--- src/rtl/id_ex_pipe_reg_if.sv ---
// ---------------------------------------------------------------------------
// id_ex_pipe_reg_if
// Bundle of every signal exchanged between the decode stage and the
// decode-to-execute pipeline register, excluding clk and reset.
//
//   stall, flush          : pipeline control from the hazard logic
//   id_*                  : decode-stage instruction fields and operands
//   wb_*                  : write-back port, same edge as the regfile write
//   ex_*                  : registered execute-stage fields
//   load_use_hazard       : combinational stall request back upstream
//
// Modports:
//   master : the surrounding pipeline (drives id/wb/control, reads ex)
//   slave  : the pipeline register itself
// ---------------------------------------------------------------------------
interface id_ex_pipe_reg_if #(
  parameter int DATA_W = 64,
  parameter int CTRL_W = 8
);
  logic              stall;
  logic              flush;
  logic              id_valid;
  logic [4:0]        id_rs1;
  logic [4:0]        id_rs2;
  logic [4:0]        id_rd;
  logic [DATA_W-1:0] id_op1;
  logic [DATA_W-1:0] id_op2;
  logic [DATA_W-1:0] id_imm;
  logic [CTRL_W-1:0] id_ctrl;
  logic              wb_reg_write;
  logic [4:0]        wb_rd;
  logic [DATA_W-1:0] wb_data;
  logic              ex_valid;
  logic [4:0]        ex_rs1;
  logic [4:0]        ex_rs2;
  logic [4:0]        ex_rd;
  logic [DATA_W-1:0] ex_op1;
  logic [DATA_W-1:0] ex_op2;
  logic [DATA_W-1:0] ex_imm;
  logic [CTRL_W-1:0] ex_ctrl;
  logic              load_use_hazard;

  modport master (
    output stall, flush, id_valid, id_rs1, id_rs2, id_rd,
    output id_op1, id_op2, id_imm, id_ctrl,
    output wb_reg_write, wb_rd, wb_data,
    input  ex_valid, ex_rs1, ex_rs2, ex_rd, ex_op1, ex_op2, ex_imm, ex_ctrl,
    input  load_use_hazard
  );

  modport slave (
    input  stall, flush, id_valid, id_rs1, id_rs2, id_rd,
    input  id_op1, id_op2, id_imm, id_ctrl,
    input  wb_reg_write, wb_rd, wb_data,
    output ex_valid, ex_rs1, ex_rs2, ex_rd, ex_op1, ex_op2, ex_imm, ex_ctrl,
    output load_use_hazard
  );
endinterface

--- src/rtl/id_ex_pipe_reg.sv ---
// ---------------------------------------------------------------------------
// id_ex_pipe_reg
// Decode-to-execute pipeline register for the 64-bit ARM core. Captures the
// regfile read operands, immediate, register specifiers and control word,
// with flush (bubble), stall (hold), write-back bypass for the regfile write
// happening at the same edge, and combinational load-use hazard detection.
//
// Ports:
//   clk   : system clock, all state updates on posedge
//   reset : synchronous active-high, clears every register
//   bus   : id_ex_pipe_reg_if.slave (stall/flush, id_*, wb_*, ex_*,
//           load_use_hazard)
//
// ex_ctrl layout: [2:0] alu_op, [3] alu_src, [4] mem_read, [5] mem_write,
//                 [6] reg_write, [7] branch
// ---------------------------------------------------------------------------
module id_ex_pipe_reg #(
  parameter int DATA_W = 64,
  parameter int CTRL_W = 8
) (
  input  logic                clk,
  input  logic                reset,
  id_ex_pipe_reg_if.slave     bus
);

  localparam logic [4:0] XZR = 5'd31;

  // A write-back forwards into an operand only for a real register write that
  // targets the same (non-XZR) register being read this cycle.
  function automatic logic bypass_hit(input logic       wb_we,
                                      input logic [4:0] wb_rd,
                                      input logic [4:0] rs);
    return wb_we && (wb_rd != XZR) && (wb_rd == rs);
  endfunction

  logic              ex_valid_r;
  logic [4:0]        ex_rs1_r;
  logic [4:0]        ex_rs2_r;
  logic [4:0]        ex_rd_r;
  logic [DATA_W-1:0] ex_op1_r;
  logic [DATA_W-1:0] ex_op2_r;
  logic [DATA_W-1:0] ex_imm_r;
  logic [CTRL_W-1:0] ex_ctrl_r;

  logic [DATA_W-1:0] op1_next_s;
  logic [DATA_W-1:0] op2_next_s;
  logic [CTRL_W-1:0] ctrl_next_s;

  // Capture values: bypassed operands and a control word whose side-effect
  // bits are suppressed for non-instructions.
  always_comb begin
    op1_next_s  = bus.id_op1;
    op2_next_s  = bus.id_op2;
    ctrl_next_s = bus.id_ctrl;

    if (bypass_hit(bus.wb_reg_write, bus.wb_rd, bus.id_rs1)) begin
      op1_next_s = bus.wb_data;
    end else begin
      op1_next_s = bus.id_op1;
    end

    if (bypass_hit(bus.wb_reg_write, bus.wb_rd, bus.id_rs2)) begin
      op2_next_s = bus.wb_data;
    end else begin
      op2_next_s = bus.id_op2;
    end

    // mem_read/mem_write/reg_write/branch must never fire for an empty slot;
    // alu_op and alu_src are harmless and pass through unchanged.
    if (!bus.id_valid) begin
      ctrl_next_s[CTRL_W-1:4] = {(CTRL_W-4){1'b0}};
    end else begin
      ctrl_next_s = bus.id_ctrl;
    end
  end

  // Pipeline register: reset and flush both clear to a bubble, stall holds.
  always_ff @(posedge clk) begin
    if (reset || bus.flush) begin
      ex_valid_r <= 1'b0;
      ex_rs1_r   <= 5'd0;
      ex_rs2_r   <= 5'd0;
      ex_rd_r    <= 5'd0;
      ex_op1_r   <= {DATA_W{1'b0}};
      ex_op2_r   <= {DATA_W{1'b0}};
      ex_imm_r   <= {DATA_W{1'b0}};
      ex_ctrl_r  <= {CTRL_W{1'b0}};
    end else if (!bus.stall) begin
      ex_valid_r <= bus.id_valid;
      ex_rs1_r   <= bus.id_rs1;
      ex_rs2_r   <= bus.id_rs2;
      ex_rd_r    <= bus.id_rd;
      ex_op1_r   <= op1_next_s;
      ex_op2_r   <= op2_next_s;
      ex_imm_r   <= bus.id_imm;
      ex_ctrl_r  <= ctrl_next_s;
    end
  end

  assign bus.ex_valid = ex_valid_r;
  assign bus.ex_rs1   = ex_rs1_r;
  assign bus.ex_rs2   = ex_rs2_r;
  assign bus.ex_rd    = ex_rd_r;
  assign bus.ex_op1   = ex_op1_r;
  assign bus.ex_op2   = ex_op2_r;
  assign bus.ex_imm   = ex_imm_r;
  assign bus.ex_ctrl  = ex_ctrl_r;

  // A load in EX whose destination is read by the instruction in ID cannot be
  // forwarded in time; raise the request in the same cycle.
  assign bus.load_use_hazard = bus.id_valid & ex_valid_r & ex_ctrl_r[4] &
                               (ex_rd_r != XZR) &
                               ((bus.id_rs1 == ex_rd_r) | (bus.id_rs2 == ex_rd_r));

endmodule

--- src/flat_wrapper.sv ---
// flat-port wrapper written by rule: the top's interface ports become plain ports
module id_ex_pipe_reg_flat 
#(
  parameter int DATA_W = 64,
  parameter int CTRL_W = 8
)
  (clk, reset, bus_stall, bus_flush, bus_id_valid, bus_id_rs1, bus_id_rs2, bus_id_rd, bus_id_op1, bus_id_op2, bus_id_imm, bus_id_ctrl, bus_wb_reg_write, bus_wb_rd, bus_wb_data, bus_ex_valid, bus_ex_rs1, bus_ex_rs2, bus_ex_rd, bus_ex_op1, bus_ex_op2, bus_ex_imm, bus_ex_ctrl, bus_load_use_hazard);
  id_ex_pipe_reg_if #(.DATA_W(DATA_W), .CTRL_W(CTRL_W)) bus_i ();
  input  logic clk;
  input  logic reset;
  input wire logic [$bits(bus_i.stall)-1:0] bus_stall;
  input wire logic [$bits(bus_i.flush)-1:0] bus_flush;
  input wire logic [$bits(bus_i.id_valid)-1:0] bus_id_valid;
  input wire logic [$bits(bus_i.id_rs1)-1:0] bus_id_rs1;
  input wire logic [$bits(bus_i.id_rs2)-1:0] bus_id_rs2;
  input wire logic [$bits(bus_i.id_rd)-1:0] bus_id_rd;
  input wire logic [$bits(bus_i.id_op1)-1:0] bus_id_op1;
  input wire logic [$bits(bus_i.id_op2)-1:0] bus_id_op2;
  input wire logic [$bits(bus_i.id_imm)-1:0] bus_id_imm;
  input wire logic [$bits(bus_i.id_ctrl)-1:0] bus_id_ctrl;
  input wire logic [$bits(bus_i.wb_reg_write)-1:0] bus_wb_reg_write;
  input wire logic [$bits(bus_i.wb_rd)-1:0] bus_wb_rd;
  input wire logic [$bits(bus_i.wb_data)-1:0] bus_wb_data;
  output wire logic [$bits(bus_i.ex_valid)-1:0] bus_ex_valid;
  output wire logic [$bits(bus_i.ex_rs1)-1:0] bus_ex_rs1;
  output wire logic [$bits(bus_i.ex_rs2)-1:0] bus_ex_rs2;
  output wire logic [$bits(bus_i.ex_rd)-1:0] bus_ex_rd;
  output wire logic [$bits(bus_i.ex_op1)-1:0] bus_ex_op1;
  output wire logic [$bits(bus_i.ex_op2)-1:0] bus_ex_op2;
  output wire logic [$bits(bus_i.ex_imm)-1:0] bus_ex_imm;
  output wire logic [$bits(bus_i.ex_ctrl)-1:0] bus_ex_ctrl;
  output wire logic [$bits(bus_i.load_use_hazard)-1:0] bus_load_use_hazard;
  assign bus_i.stall = bus_stall;
  assign bus_i.flush = bus_flush;
  assign bus_i.id_valid = bus_id_valid;
  assign bus_i.id_rs1 = bus_id_rs1;
  assign bus_i.id_rs2 = bus_id_rs2;
  assign bus_i.id_rd = bus_id_rd;
  assign bus_i.id_op1 = bus_id_op1;
  assign bus_i.id_op2 = bus_id_op2;
  assign bus_i.id_imm = bus_id_imm;
  assign bus_i.id_ctrl = bus_id_ctrl;
  assign bus_i.wb_reg_write = bus_wb_reg_write;
  assign bus_i.wb_rd = bus_wb_rd;
  assign bus_i.wb_data = bus_wb_data;
  assign bus_ex_valid = bus_i.ex_valid;
  assign bus_ex_rs1 = bus_i.ex_rs1;
  assign bus_ex_rs2 = bus_i.ex_rs2;
  assign bus_ex_rd = bus_i.ex_rd;
  assign bus_ex_op1 = bus_i.ex_op1;
  assign bus_ex_op2 = bus_i.ex_op2;
  assign bus_ex_imm = bus_i.ex_imm;
  assign bus_ex_ctrl = bus_i.ex_ctrl;
  assign bus_load_use_hazard = bus_i.load_use_hazard;
  id_ex_pipe_reg #(.DATA_W(DATA_W), .CTRL_W(CTRL_W)) u_core (.clk(clk), .reset(reset), .bus(bus_i));
endmodule
--- config.mk ---
export PLATFORM = ihp-sg13g2
export DESIGN_NAME = id_ex_pipe_reg_flat
export DESIGN_NICKNAME = d
export VERILOG_FILES = /design/src/rtl/id_ex_pipe_reg_if.sv /design/src/rtl/id_ex_pipe_reg.sv /design/src/flat_wrapper.sv
export SDC_FILE = /design/constraint.sdc
export NUM_CORES = 1
export LEC_CHECK = 0
export BUFFER_PORTS_ARGS = -buffer_cell sg13g2_buf_2
export CORE_UTILIZATION = 54
export CTS_CLUSTER_DIAMETER = 120
export DETAILED_ROUTE_END_ITERATION = 7
export GPL_ROUTABILITY_DRIVEN = 1
export GPL_TIMING_DRIVEN = 0
export PLACE_DENSITY_LB_ADDON = 0.2
export SETUP_SLACK_MARGIN = 0.2
export SYNTH_ARGS = -nofsm -noshare
export SYNTH_HDL_FRONTEND = slang
export SYNTH_SLANG_ARGS = --single-unit
--- constraint.sdc ---
create_clock -name clk -period 1.6 [get_ports clk]
set_input_delay 0.08 -clock clk [delete_from_list [all_inputs] [get_ports clk]]
set_output_delay 0.08 -clock clk [all_outputs]
set_load 0.02 [all_outputs]
# Word-level counts from Yosys, hierarchy flattened
# Index checks and enable logic that the tools add are counted.
[classes] bitwise_logic=5 n_eq_ne=6 muxes=3 n_reduce_logical=4
[op_table] op="2-to-1 mux 64 bit" n=2
[op_table] op="equality test 5 bit" n=4
[op_table] op="inequality test 5 bit, second input constant" n=2
[op_table] op="bitwise AND 1 bit" n=4
[op_table] op="2-to-1 mux 4 bit" n=1
[op_table] op="logical AND 1 bit" n=3
[op_table] op="logical OR 1 bit" n=1
[op_table] op="OR 1 bit" n=1
[word_totals] word_cells=26 reg_bits=216 out_inout_bits=217 in_bits=290

# Logic depth before layout (Yosys ltp)
# Gate-level depths: netlist (run 1).
[logic_depth] word_depth=4 depth_mapped=6

# Least setup slack after synthesis (run 1)
# Ideal clock, no wire load.
[synth_path] path_type="register to output" start="register u_core.ex_rd_r[4] (netlist: u_core.bus.ex_rd[4])" end="output bus_load_use_hazard" path_stages_with_launch=5 path_slack_ns=0.678 arrival_time_ns=0.842 path_buffers=0 required_time_ns=1.520 cell_sequence="dfrbpq_1 xor2_1 nor3_1 nand3_1 a221oi_1"
[synth_between] elab_chain_len=3 word_cells_on_any_way=6 cone_classes="eq/ne: 3; bitwise: 3"
[synth_rtl] item="from (decl)" line_no="id_ex_pipe_reg.sv:39" source="logic [4:0] ex_rd_r;"
[synth_rtl] item="from (signal assigned)" line_no="id_ex_pipe_reg.sv:92" source="ex_rd_r <= bus.id_rd;"
[synth_rtl] item="inequality test 5 bit / equality test 5 bit (equally long branches)" line_no="id_ex_pipe_reg.sv:112, id_ex_pipe_reg.sv:113"
[synth_rtl] item="bitwise AND 1 bit / OR 1 bit (equally long branches)" line_no="id_ex_pipe_reg.sv:111, id_ex_pipe_reg.sv:113"
[synth_rtl] item="bitwise AND 1 bit (*)" line_no="id_ex_pipe_reg.sv:112" source="(ex_rd_r != XZR) &"
[synth_rtl] item="to (decl)" line_no="flat_wrapper.sv:32" source="output wire logic [$bits(bus_i.load_use_hazard)-1:0] bus_load_use_hazard;"
# Mark *: on every way between the ends. The rest lies on a longest branch, timed or not.

# Worst setup path after layout (run 1)
# Same ends and word-level chain as after synthesis.

==> impl_metrics.env, run 1 <==
export IMPL_ys_types=23
export IMPL_diodes=0
export IMPL_first_global_vias=14170
export IMPL_die_y_um=226.1
export IMPL_startpoint="u_core.bus.ex_rd[4]"
export IMPL_hpwl_um=56580
export IMPL_drv_slew=0
export IMPL_drc=0
export IMPL_std_cell_rows=50
export IMPL_cts_sinks=216
export IMPL_setup_violations=0
export IMPL_drv_cap=0
export IMPL_io_pin_count=507
export IMPL_crit_type="reg -> out"
export IMPL_vdd_drop_max_v=0.01117
export IMPL_place_area_mm2=0.02687
export IMPL_drt_iter0_drc=1935
export IMPL_path_max_fanout=5
export IMPL_antenna_found_initial=0
export IMPL_layout_min_cycle_time_ns=1.437
export IMPL_regToRegSetupSlack_ns=0.97
export IMPL_reg2reg_depth=2
export IMPL_worstPathRequired_ns=1.52
export IMPL_syn2layout_area_growth_pct=56.98
export IMPL_synth_avg_cell_area_um2=16.84
export IMPL_power_leakage_uw=0.6103
export IMPL_dp_worst_setup_slack_ns=0.01262
export IMPL_num_vias=15130
export IMPL_grt_max_degree=9
export IMPL_drive_above_1_share_pct=27.21
export IMPL_post_route_period_util_pct=89.81
export IMPL_outcome="complete, no violations"
export IMPL_r2r_end="u_core.bus.ex_op2[46]"
export IMPL_timing_fmax_mhz=695.9
export IMPL_wl_per_cell_um=37.96
export IMPL_rsz0062_at_grt="yes"
export IMPL_slowest_delay_ns=0.24
export IMPL_clockRootBuffer="buf_8"
export IMPL_cts_made_buffers=32
export IMPL_cts_tree="built"
export IMPL_final_common_cell="buf_2"
export IMPL_finalClockSkew_ns=0
export IMPL_drt_pass1_iter_count=7
export IMPL_worst_slew_pin_slew_ns=0.2973
export IMPL_fin_nets=2518
export IMPL_htreeDepth=2
export IMPL_hold_path_class="in -> reg"
export IMPL_syn_inst=1171
export IMPL_post_cts_repair_setup_buffers=0
export IMPL_end_kind="output port"
export IMPL_viasPerCell=6.796
export IMPL_grt_usage_pct=20.29
export IMPL_worstSetupEndpoint="bus_load_use_hazard"
export IMPL_whs_path_depth=3
export IMPL_die_area_mm2=0.05111
export IMPL_layout_common_cells="547 x buf_2, 221 x buf_1, 216 x tiehi, 212 x dfrbpq_1, 168 x nand2_1"
export IMPL_slew_headroom_pct=88.14
export IMPL_clockBufferDepth=3
export IMPL_routed_wl_um=84540
export IMPL_synth_seq_area_share_pct=53.67
export IMPL_netlist_area_mm2=0.01972
export IMPL_synth_seq_cells=216
export IMPL_path_clk_slew_ns=0.03
export IMPL_r2r_start="u_core.bus.ex_op2[46]"
export IMPL_clock_latency_ns=0.30
export IMPL_start_util_pct=54.74
export IMPL_final_util_pct=85.93
export IMPL_fin_area_mm2=0.03095
export IMPL_grt_overflow=0
export IMPL_final_hold_viol_count=0
export IMPL_drt_antenna_violating_nets=0
export IMPL_worst_slack_ns=0.1630
export IMPL_num_tap_cells=0
export IMPL_worst_path_max_delay_cell="a221oi_1"
export IMPL_critical_path_cell_chain="xor2_1 -> nor3_2 -> nand3_1 -> a221oi_1 -> buf_2"
export IMPL_io_buffers=505
export IMPL_ys_warn_count=1
export IMPL_arrival_ns=1.36
export IMPL_final_setup_tns_ns=0
export IMPL_power_density_mw_per_mm2=446.7
export IMPL_die_w_um=226.1
export IMPL_core_mm2=0.03602
export IMPL_grt_pass1_wl_um=116200
export IMPL_fanout_violations=0
export IMPL_gp_congestion=0.6236
export IMPL_start_kind="flop"
critical path: cells and delay by family, from the launching register on:
family / cells / cell delay [ns]
AOI/OAI and AO/OA: 1 / 0.24
buffers and inverters: 1 / 0.17
and+or+nand+nor: 2 / 0.32
xor gates and xnor gates: 1 / 0.12
DFF: 1 / 0.21
cells in the mapped netlist (all sizes together):
cell    count  share of area (%)
a22oi       4               0.22
nor3        2              0.092
xnor2      14                1.0
inv         2              0.064
tiehi       1              0.037
nor2      134                4.9
a21o        1              0.064
a221oi    129                9.5
nand2     168                6.2
or3         2               0.13
o21ai     128                5.9
dfrbpq    216                 54
nor4      128                7.1
xor2        6               0.44
and4        2               0.15
buf       142                6.3
a21oi      85                3.9
nand3       5               0.23
nor2b       1              0.046
or2         1              0.046
cells by family (layout without fill, tap and decap cells):
| logic type | count (synthesis) | in the layout | share of synthesized area [%] |
|---|---|---|---|
| simple gates | 443 | 443 | 18.88 |
| compound gates | 347 | 347 | 19.58 |
| flops | 216 | 216 | 53.67 |
| buf+inv | 144 | 985 | 6.359 |
| xor+xnor | 20 | 20 | 1.472 |
| other cells | 1 | 216 | 0.03681 |
metal layers:
layer | routed length, um | global-route usage (%) | vias to the layer above
Metal1 | - | - | 6410
Metal2 | 37400 | 50.59 | 7118
Metal3 | 35030 | 29.88 | 1534
Metal4 | 11550 | 3.088 | 72
Metal5 | 560 | 0.1699 | -
registers in the layout (all words and copies together) (netlist names):
| signal | flops |
|---|---|
| u_core.bus.ex_rs2 | 5 |
| u_core.bus.ex_ctrl | 8 |
| u_core.bus.ex_op1 | 64 |
| u_core.bus.ex_rs1 | 5 |
| u_core.bus.ex_rd | 5 |
| u_core.bus.ex_op2 | 64 |
| u_core.bus.ex_imm | 64 |
| u_core.bus.ex_valid | 1 |
how the worst min path moves through the flow:
stage	startpoint	end	slack [ns]
detailed placement	bus_id_imm[25]	u_core.bus.ex_imm[25]	0.26
global placement	bus_id_imm[52]	u_core.bus.ex_imm[52]	0.26
CTS	bus_id_op1[59]	u_core.bus.ex_op1[59]	0.0003
global route	bus_id_op1[28]	u_core.bus.ex_op1[28]	0.0004
finish	bus_id_op1[63]	u_core.bus.ex_op1[63]	0.003
floorplan	bus_id_imm[52]	u_core.bus.ex_imm[52]	0.19
power by group:
part | total, uW | switching [uW] | internal, uW
logic | 1770 | 1030 | 738
registers | 7640 | 88.5 | 7550
clock network | 4420 | 1660 | 2760
total | 13800 | 2770 | 11000
through the flow:
stage | instances | hold WS (ns) | total power (uW)
after floorplan | 1386 | 0.1904 | 8306
final | 2227 | 0.003302 | 13820
after global routing | 2227 | 0.0003652 | 14070
after CTS | 2219 | 0.0003072 | 13540
after global placement | 1891 | 0.2581 | 8917
after detailed placement | 2031 | 0.2604 | 9051
area by class of cell:
type	count	area [um^2]
buffer	142	1241
sequential	216	10590
inverter	2	12.70
tie	216	1568
fill	1111	5068
multi-input combinational	810	7887
timing repair buffer	808	8263
clock buffer	33	1388
what timing repair did:
| item | in CTS | in global routing |
|---|---|---|
| gates resized for setup | 0 | 8 |
| hold buffers | 155 | 8 |
| endpoints found under the setup margin | 0 | 8 |
| endpoints found under the hold margin | 155 | 8 |
(Power assumes the default switching activity.)
==> run 2, diff against run 1 <==
PLACE_DENSITY_LB_ADDON = 0.15   (was 0.2)
==> run 2 against run 1 <==
Against the previous run: first-iteration DRC count up 4.5%; worst hold slack better by 0.0053 ns; register-to-register slack worse by 0.02 ns; global-route usage down 0.068 points; routed wire length down 3.4%; clock skew unchanged; clock power down 1%; sequential cell count unchanged; sequential share of layout area down 0.077 points; critical path depth up 4; sequential power about the same; critical endpoint is now u_core.bus.ex_op2[36]; highest routed layer unchanged.
==> impl_metrics.env, run 2 (same netlist as run 1, synthesis figures left out) <==
export IMPL_drt_antenna_violating_nets=0
export IMPL_drive_above_1_share_pct=26.89
export IMPL_crit_family="buffers and inverters"
export IMPL_drc=0
export IMPL_grt_pass1_wl_um=115700
export IMPL_drv_cap=0
export IMPL_slew_headroom_pct=86.12
export IMPL_syn2layout_area_growth_pct=57.22
export IMPL_final_common_cell="buf_2"
export IMPL_routed_wl_um=81630
export IMPL_worstPathRequired_ns=1.75
export IMPL_hpwl_um=57070
export IMPL_startpoint="bus_wb_rd[3]"
export IMPL_grt_max_degree=9
export IMPL_clockRootBuffer="buf_8"
export IMPL_hold_path_class="in -> reg"
export IMPL_vdd_drop_max_v=0.01630
export IMPL_cts_tree="built"
export IMPL_final_setup_tns_ns=0
export IMPL_io_pin_count=507
export IMPL_arrival_ns=1.60
export IMPL_fin_total_pwr_uw=13750
export IMPL_rsz0062_at_grt="no"
export IMPL_r2r_start="u_core.bus.ex_op2[36]"
export IMPL_diodes=0
export IMPL_worst_path_stages=9
export IMPL_drv_slew=0
export IMPL_core_mm2=0.03602
export IMPL_dp_worst_setup_slack_ns=0.05445
export IMPL_timing_fmax_mhz=689.5
export IMPL_reg2reg_depth=2
export IMPL_die_w_um=226.1
export IMPL_std_cell_rows=50
export IMPL_fill_cells=1122
export IMPL_clock_latency_ns=0.31
export IMPL_hp_start="bus_id_op2[2]"
export IMPL_fanout_violations=0
export IMPL_cts_made_buffers=32
export IMPL_whs_path_depth=3
export IMPL_start_util_pct=54.74
export IMPL_die_area_mm2=0.05111
export IMPL_die_y_um=226.1
export IMPL_post_cts_repair_setup_buffers=0
export IMPL_cts_sinks=216
export IMPL_path_clk_slew_ns=0.03
export IMPL_fin_nets=2522
export IMPL_power_density_mw_per_mm2=443.7
export IMPL_end_kind="flop"
export IMPL_worst_slack_ns=0.1498
export IMPL_grt_usage_pct=20.22
export IMPL_holdPathEnd="u_core.bus.ex_op2[2]"
export IMPL_drt_iter0_drc=2022
export IMPL_wl_per_cell_um=36.59
export IMPL_slowest_delay_ns=0.31
export IMPL_wl_metal4_um=10520
export IMPL_path_max_fanout=8
export IMPL_layout_common_cells="546 x buf_2, 222 x buf_1, 216 x dfrbpq_1, 216 x tiehi, 168 x nand2_1"
export IMPL_num_tap_cells=0
export IMPL_outcome="complete, no violations"
export IMPL_setup_violations=0
export IMPL_metal2_length_um=36950
export IMPL_wl_metal3_um=33380
export IMPL_first_global_vias=14210
export IMPL_antenna_found_initial=0
export IMPL_gp_congestion=0.6195
export IMPL_io_buffers=505
export IMPL_critPathBufInv=5
export IMPL_drt_pass1_iter_count=5
export IMPL_worst_slew_pin_slew_ns=0.3480
export IMPL_power_leakage_uw=0.6079
export IMPL_grt_overflow=0
export IMPL_clockBufferDepth=3
export IMPL_finalClockSkew_ns=0
export IMPL_num_vias=14980
export IMPL_post_route_period_util_pct=90.64
export IMPL_viasPerCell=6.716
export IMPL_critical_path_cell_chain="buf_2 -> xnor2_1 -> nand3_1 -> buf_4 -> buf_1 -> buf_2 -> buf_1 -> nor4_1 -> a221oi_1"
export IMPL_final_hold_viol_count=0
export IMPL_r2r_end="u_core.bus.ex_op2[36]"
export IMPL_start_kind="input port"
export IMPL_regToRegSetupSlack_ns=0.95
export IMPL_layout_min_cycle_time_ns=1.450
export IMPL_worst_path_max_delay_cell="nor4_1"
export IMPL_htreeDepth=2
export IMPL_crit_type="in -> reg"
## run 2: cell count changes in the layout (fill, tap and decap cells not counted), sizes merged
cell,delta
dlygate4sd3,+4
## run 2: final cells by class
cell class                      count  area [um^2]  area share [%]
Tie cell                          216         1568           5.057
Inverter                            2        12.70         0.04097
Sequential cell                   216        10580           34.14
Clock buffer                       33         1388           4.478
Buffer                            142         1241           4.004
Timing Repair Buffer              812         8326           26.86
Multi-Input combinational cell    810         7880           25.42
## run 2: timing repair
item | 4_1_cts | 5_1_grt
gates resized for setup | 0 | 2
setup endpoints to repair | 0 | 2
endpoints found under the hold margin | 160 | 7
hold buffers | 160 | 7
## run 2: worst register-to-register path: stages, from the launching register on
cell,delay (ns)
dfrbpq_1,0.19
o21ai_1,0.09
a221oi_1,0.18
## run 2: power by group
part	internal, uW	switching (uW)
combinational	743	1010
clock	2760	1610
sequential	7550	88.0
total	11100	2700
## run 2: layer usage
layer	vias up	part of all wire [%]	global-route usage [%]
Metal1	6433	-	-
Metal3	1434	41	28.87
Metal2	7060	45	51.28
Metal4	56	13	2.993
Metal5	-	0.96	0.4757
## run 2: worst max-delay path by stage
| stage | slack, ns | endpoint |
|---|---|---|
| final | 0.15 | u_core.bus.ex_op2[36] |
| after global routing | 0.13 | u_core.bus.ex_op2[36] |
| after CTS | 0.28 | bus_load_use_hazard |
| after detailed placement | 0.05 | u_core.bus.ex_imm[51] |
| after global placement | 0.45 | u_core.bus.ex_op1[10] |
| after floorplan | 0.68 | bus_load_use_hazard |
## run 2: per-stage QoR
step	area (um^2)	util (%)	cells	hold WS [ns]
after floorplan	21280	-	1386	0.1904
after global placement	25860	71.79	1891	0.2600
after detailed placement	26870	74.61	2031	0.2604
after CTS	30870	85.72	2224	0.00008910
after global routing	31000	86.07	2231	-0.003810
final	31000	86.07	2231	0.008573
==> run 3, diff against run 2 <==
BUFFER_PORTS_ARGS = unset   (was -buffer_cell sg13g2_buf_2)
CORE_UTILIZATION = 62   (was 54)
DONT_BUFFER_PORTS = 1   (was unset)
clock period = 1.5 ns   (was 1.6 ns; I/O delays follow)
==> run 3 against run 2 <==
Against the previous run: sequential power is 9.0% higher; non-clock buffer count is 374 lower; register-to-register slack worse by 0.53 ns; cell count is 17% lower; worst hold slack better by 0.011 ns; power is 6.4% higher; combinational power is 10% lower; count of clock-buffer cells in the layout stayed put; clock skew stayed put; sequential cell count stayed put; largest cell class unchanged; largest power group unchanged.
==> impl_metrics.env, run 3 (same netlist as run 1, synthesis figures left out) <==
export IMPL_hold_path_class="in -> reg"
export IMPL_num_tap_cells=0
export IMPL_clockBufferDepth=3
export IMPL_std_cell_rows=46
export IMPL_arrival_ns=1.30
export IMPL_io_buffers=0
export IMPL_clock_latency_ns=0.31
export IMPL_post_route_period_util_pct=91.91
export IMPL_drt_pass1_iter_count=5
export IMPL_end_kind="output port"
export IMPL_wl_per_cell_um=46.05
export IMPL_drc=0
export IMPL_layout_common_cells="298 x dlygate4sd3_1, 216 x tiehi, 212 x dfrbpq_1, 208 x buf_1, 168 x nand2_1"
export IMPL_io_pin_count=507
export IMPL_layout_min_cycle_time_ns=1.379
export IMPL_crit_type="reg -> out"
export IMPL_core_mm2=0.03088
export IMPL_slew_headroom_pct=83.42
export IMPL_first_global_vias=13510
export IMPL_routed_wl_um=85520
export IMPL_htreeDepth=2
export IMPL_path_clk_slew_ns=0.03
export IMPL_setup_violations=0
export IMPL_fanout_violations=0
export IMPL_worst_slew_pin_slew_ns=0.4158
export IMPL_finalClockSkew_ns=0
export IMPL_drv_slew=0
export IMPL_post_cts_repair_setup_buffers=0
export IMPL_fin_nets=2148
export IMPL_start_util_pct=63.84
export IMPL_die_area_mm2=0.04551
export IMPL_gp_congestion=0.6276
export IMPL_antenna_found_initial=0
export IMPL_grt_overflow=0
export IMPL_cts_made_buffers=32
export IMPL_final_common_cell="dlygate4sd3_1"
export IMPL_num_vias=14650
export IMPL_drv_cap=0
export IMPL_clockRootBuffer="buf_8"
export IMPL_rsz0062_at_grt="yes"
export IMPL_power_leakage_uw=0.4456
export IMPL_grt_pass1_wl_um=119700
export IMPL_grt_usage_pct=24.07
export IMPL_die_y_um=213.3
export IMPL_timing_fmax_mhz=725.4
export IMPL_power_density_mw_per_mm2=511.6
export IMPL_drive_above_1_share_pct=6.193
export IMPL_hpwl_um=52690
export IMPL_worst_slack_ns=0.1214
export IMPL_path_max_fanout=5
export IMPL_multi_input_area_mm2=0.007902
export IMPL_start_kind="flop"
export IMPL_final_util_pct=92.66
export IMPL_die_w_um=213.3
export IMPL_syn2layout_area_growth_pct=45.14
export IMPL_register_area_mm2=0.01059
export IMPL_drt_antenna_violating_nets=0
export IMPL_cts_sinks=216
export IMPL_diodes=0
export IMPL_viasPerCell=7.890
export IMPL_cts_tree="built"
export IMPL_grt_max_degree=11
export IMPL_drt_iter0_drc=2111
export IMPL_outcome="complete, no violations"
export IMPL_final_hold_viol_count=0
export IMPL_fill_cells=652
export IMPL_vdd_drop_max_v=0.01010
export IMPL_dp_worst_setup_slack_ns=-0.07715
export IMPL_worstPathRequired_ns=1.42
## run 3: what timing repair did
item	in CTS	in global routing
hold buffers	298	0
endpoints found under the hold margin	216	0
setup endpoints to repair	1	43
resized for setup	5	18
pin swaps	1	0
cloned	0	0
## run 3: per-stage QoR
stage / std cells / hold WS [ns] / total power [uW] / setup TNS (ns) / instance area (um^2)
after floorplan: 1386 / 0.1854 / 8859 / 0 / 21280
after CTS: 1854 / 0.005043 / 14250 / 0 / 28540
after global placement: 1386 / 0.1891 / 9090 / 0 / 21280
after global routing: 1857 / 0.006086 / 14800 / 0 / 28610
after detailed placement: 1523 / 0.1926 / 9219 / -1.419 / 22270
final: 1857 / 0.01920 / 14640 / 0 / 28610
## run 3: where the power goes
| group | internal [uW] | switching, uW |
|---|---|---|
| clock network | 2940 | 1800 |
| registers | 8060 | 271 |
| logic | 686 | 880 |
## run 3: routing by layer
layer   vias up  track usage, %  wire length, um
Metal5        -          0.3713              941
Metal3     1924           33.53            33670
Metal1     5668               -                -
Metal2     6945           58.85            35830
Metal4      114           6.926            15080
## run 3: path summary, 6_finish.rpt
path | start | to | slack [ns] | depth (start not counted)
setup reg to reg | u_core.bus.ex_op1[14] | u_core.bus.ex_op1[14] | 0.42 | 3
setup / recovery | u_core.bus.ex_rd[3] | bus_load_use_hazard | 0.12 | 4
hold / removal | bus_wb_data[63] | u_core.bus.ex_op1[63] | 0.02 | 2
hold reg to reg | u_core.bus.ex_imm[45] | u_core.bus.ex_imm[45] | 0.37 | 2
## run 3: area by class of cell
type	count	area share, %
multi-input cells	810	27.61
tie cells	216	5.478
flip-flops and latches	216	37.00
clock buffers	33	4.851
plain buffers	142	4.337
inverters	2	0.04439
repair buffers	438	20.67
## run 3: critical path: stages, from the launching register on
cell and delay, ns:
dfrbpq_2 0.25, xor2_1 0.15, nor3_2 0.11, nand3_1 0.10, a221oi_1 0.38
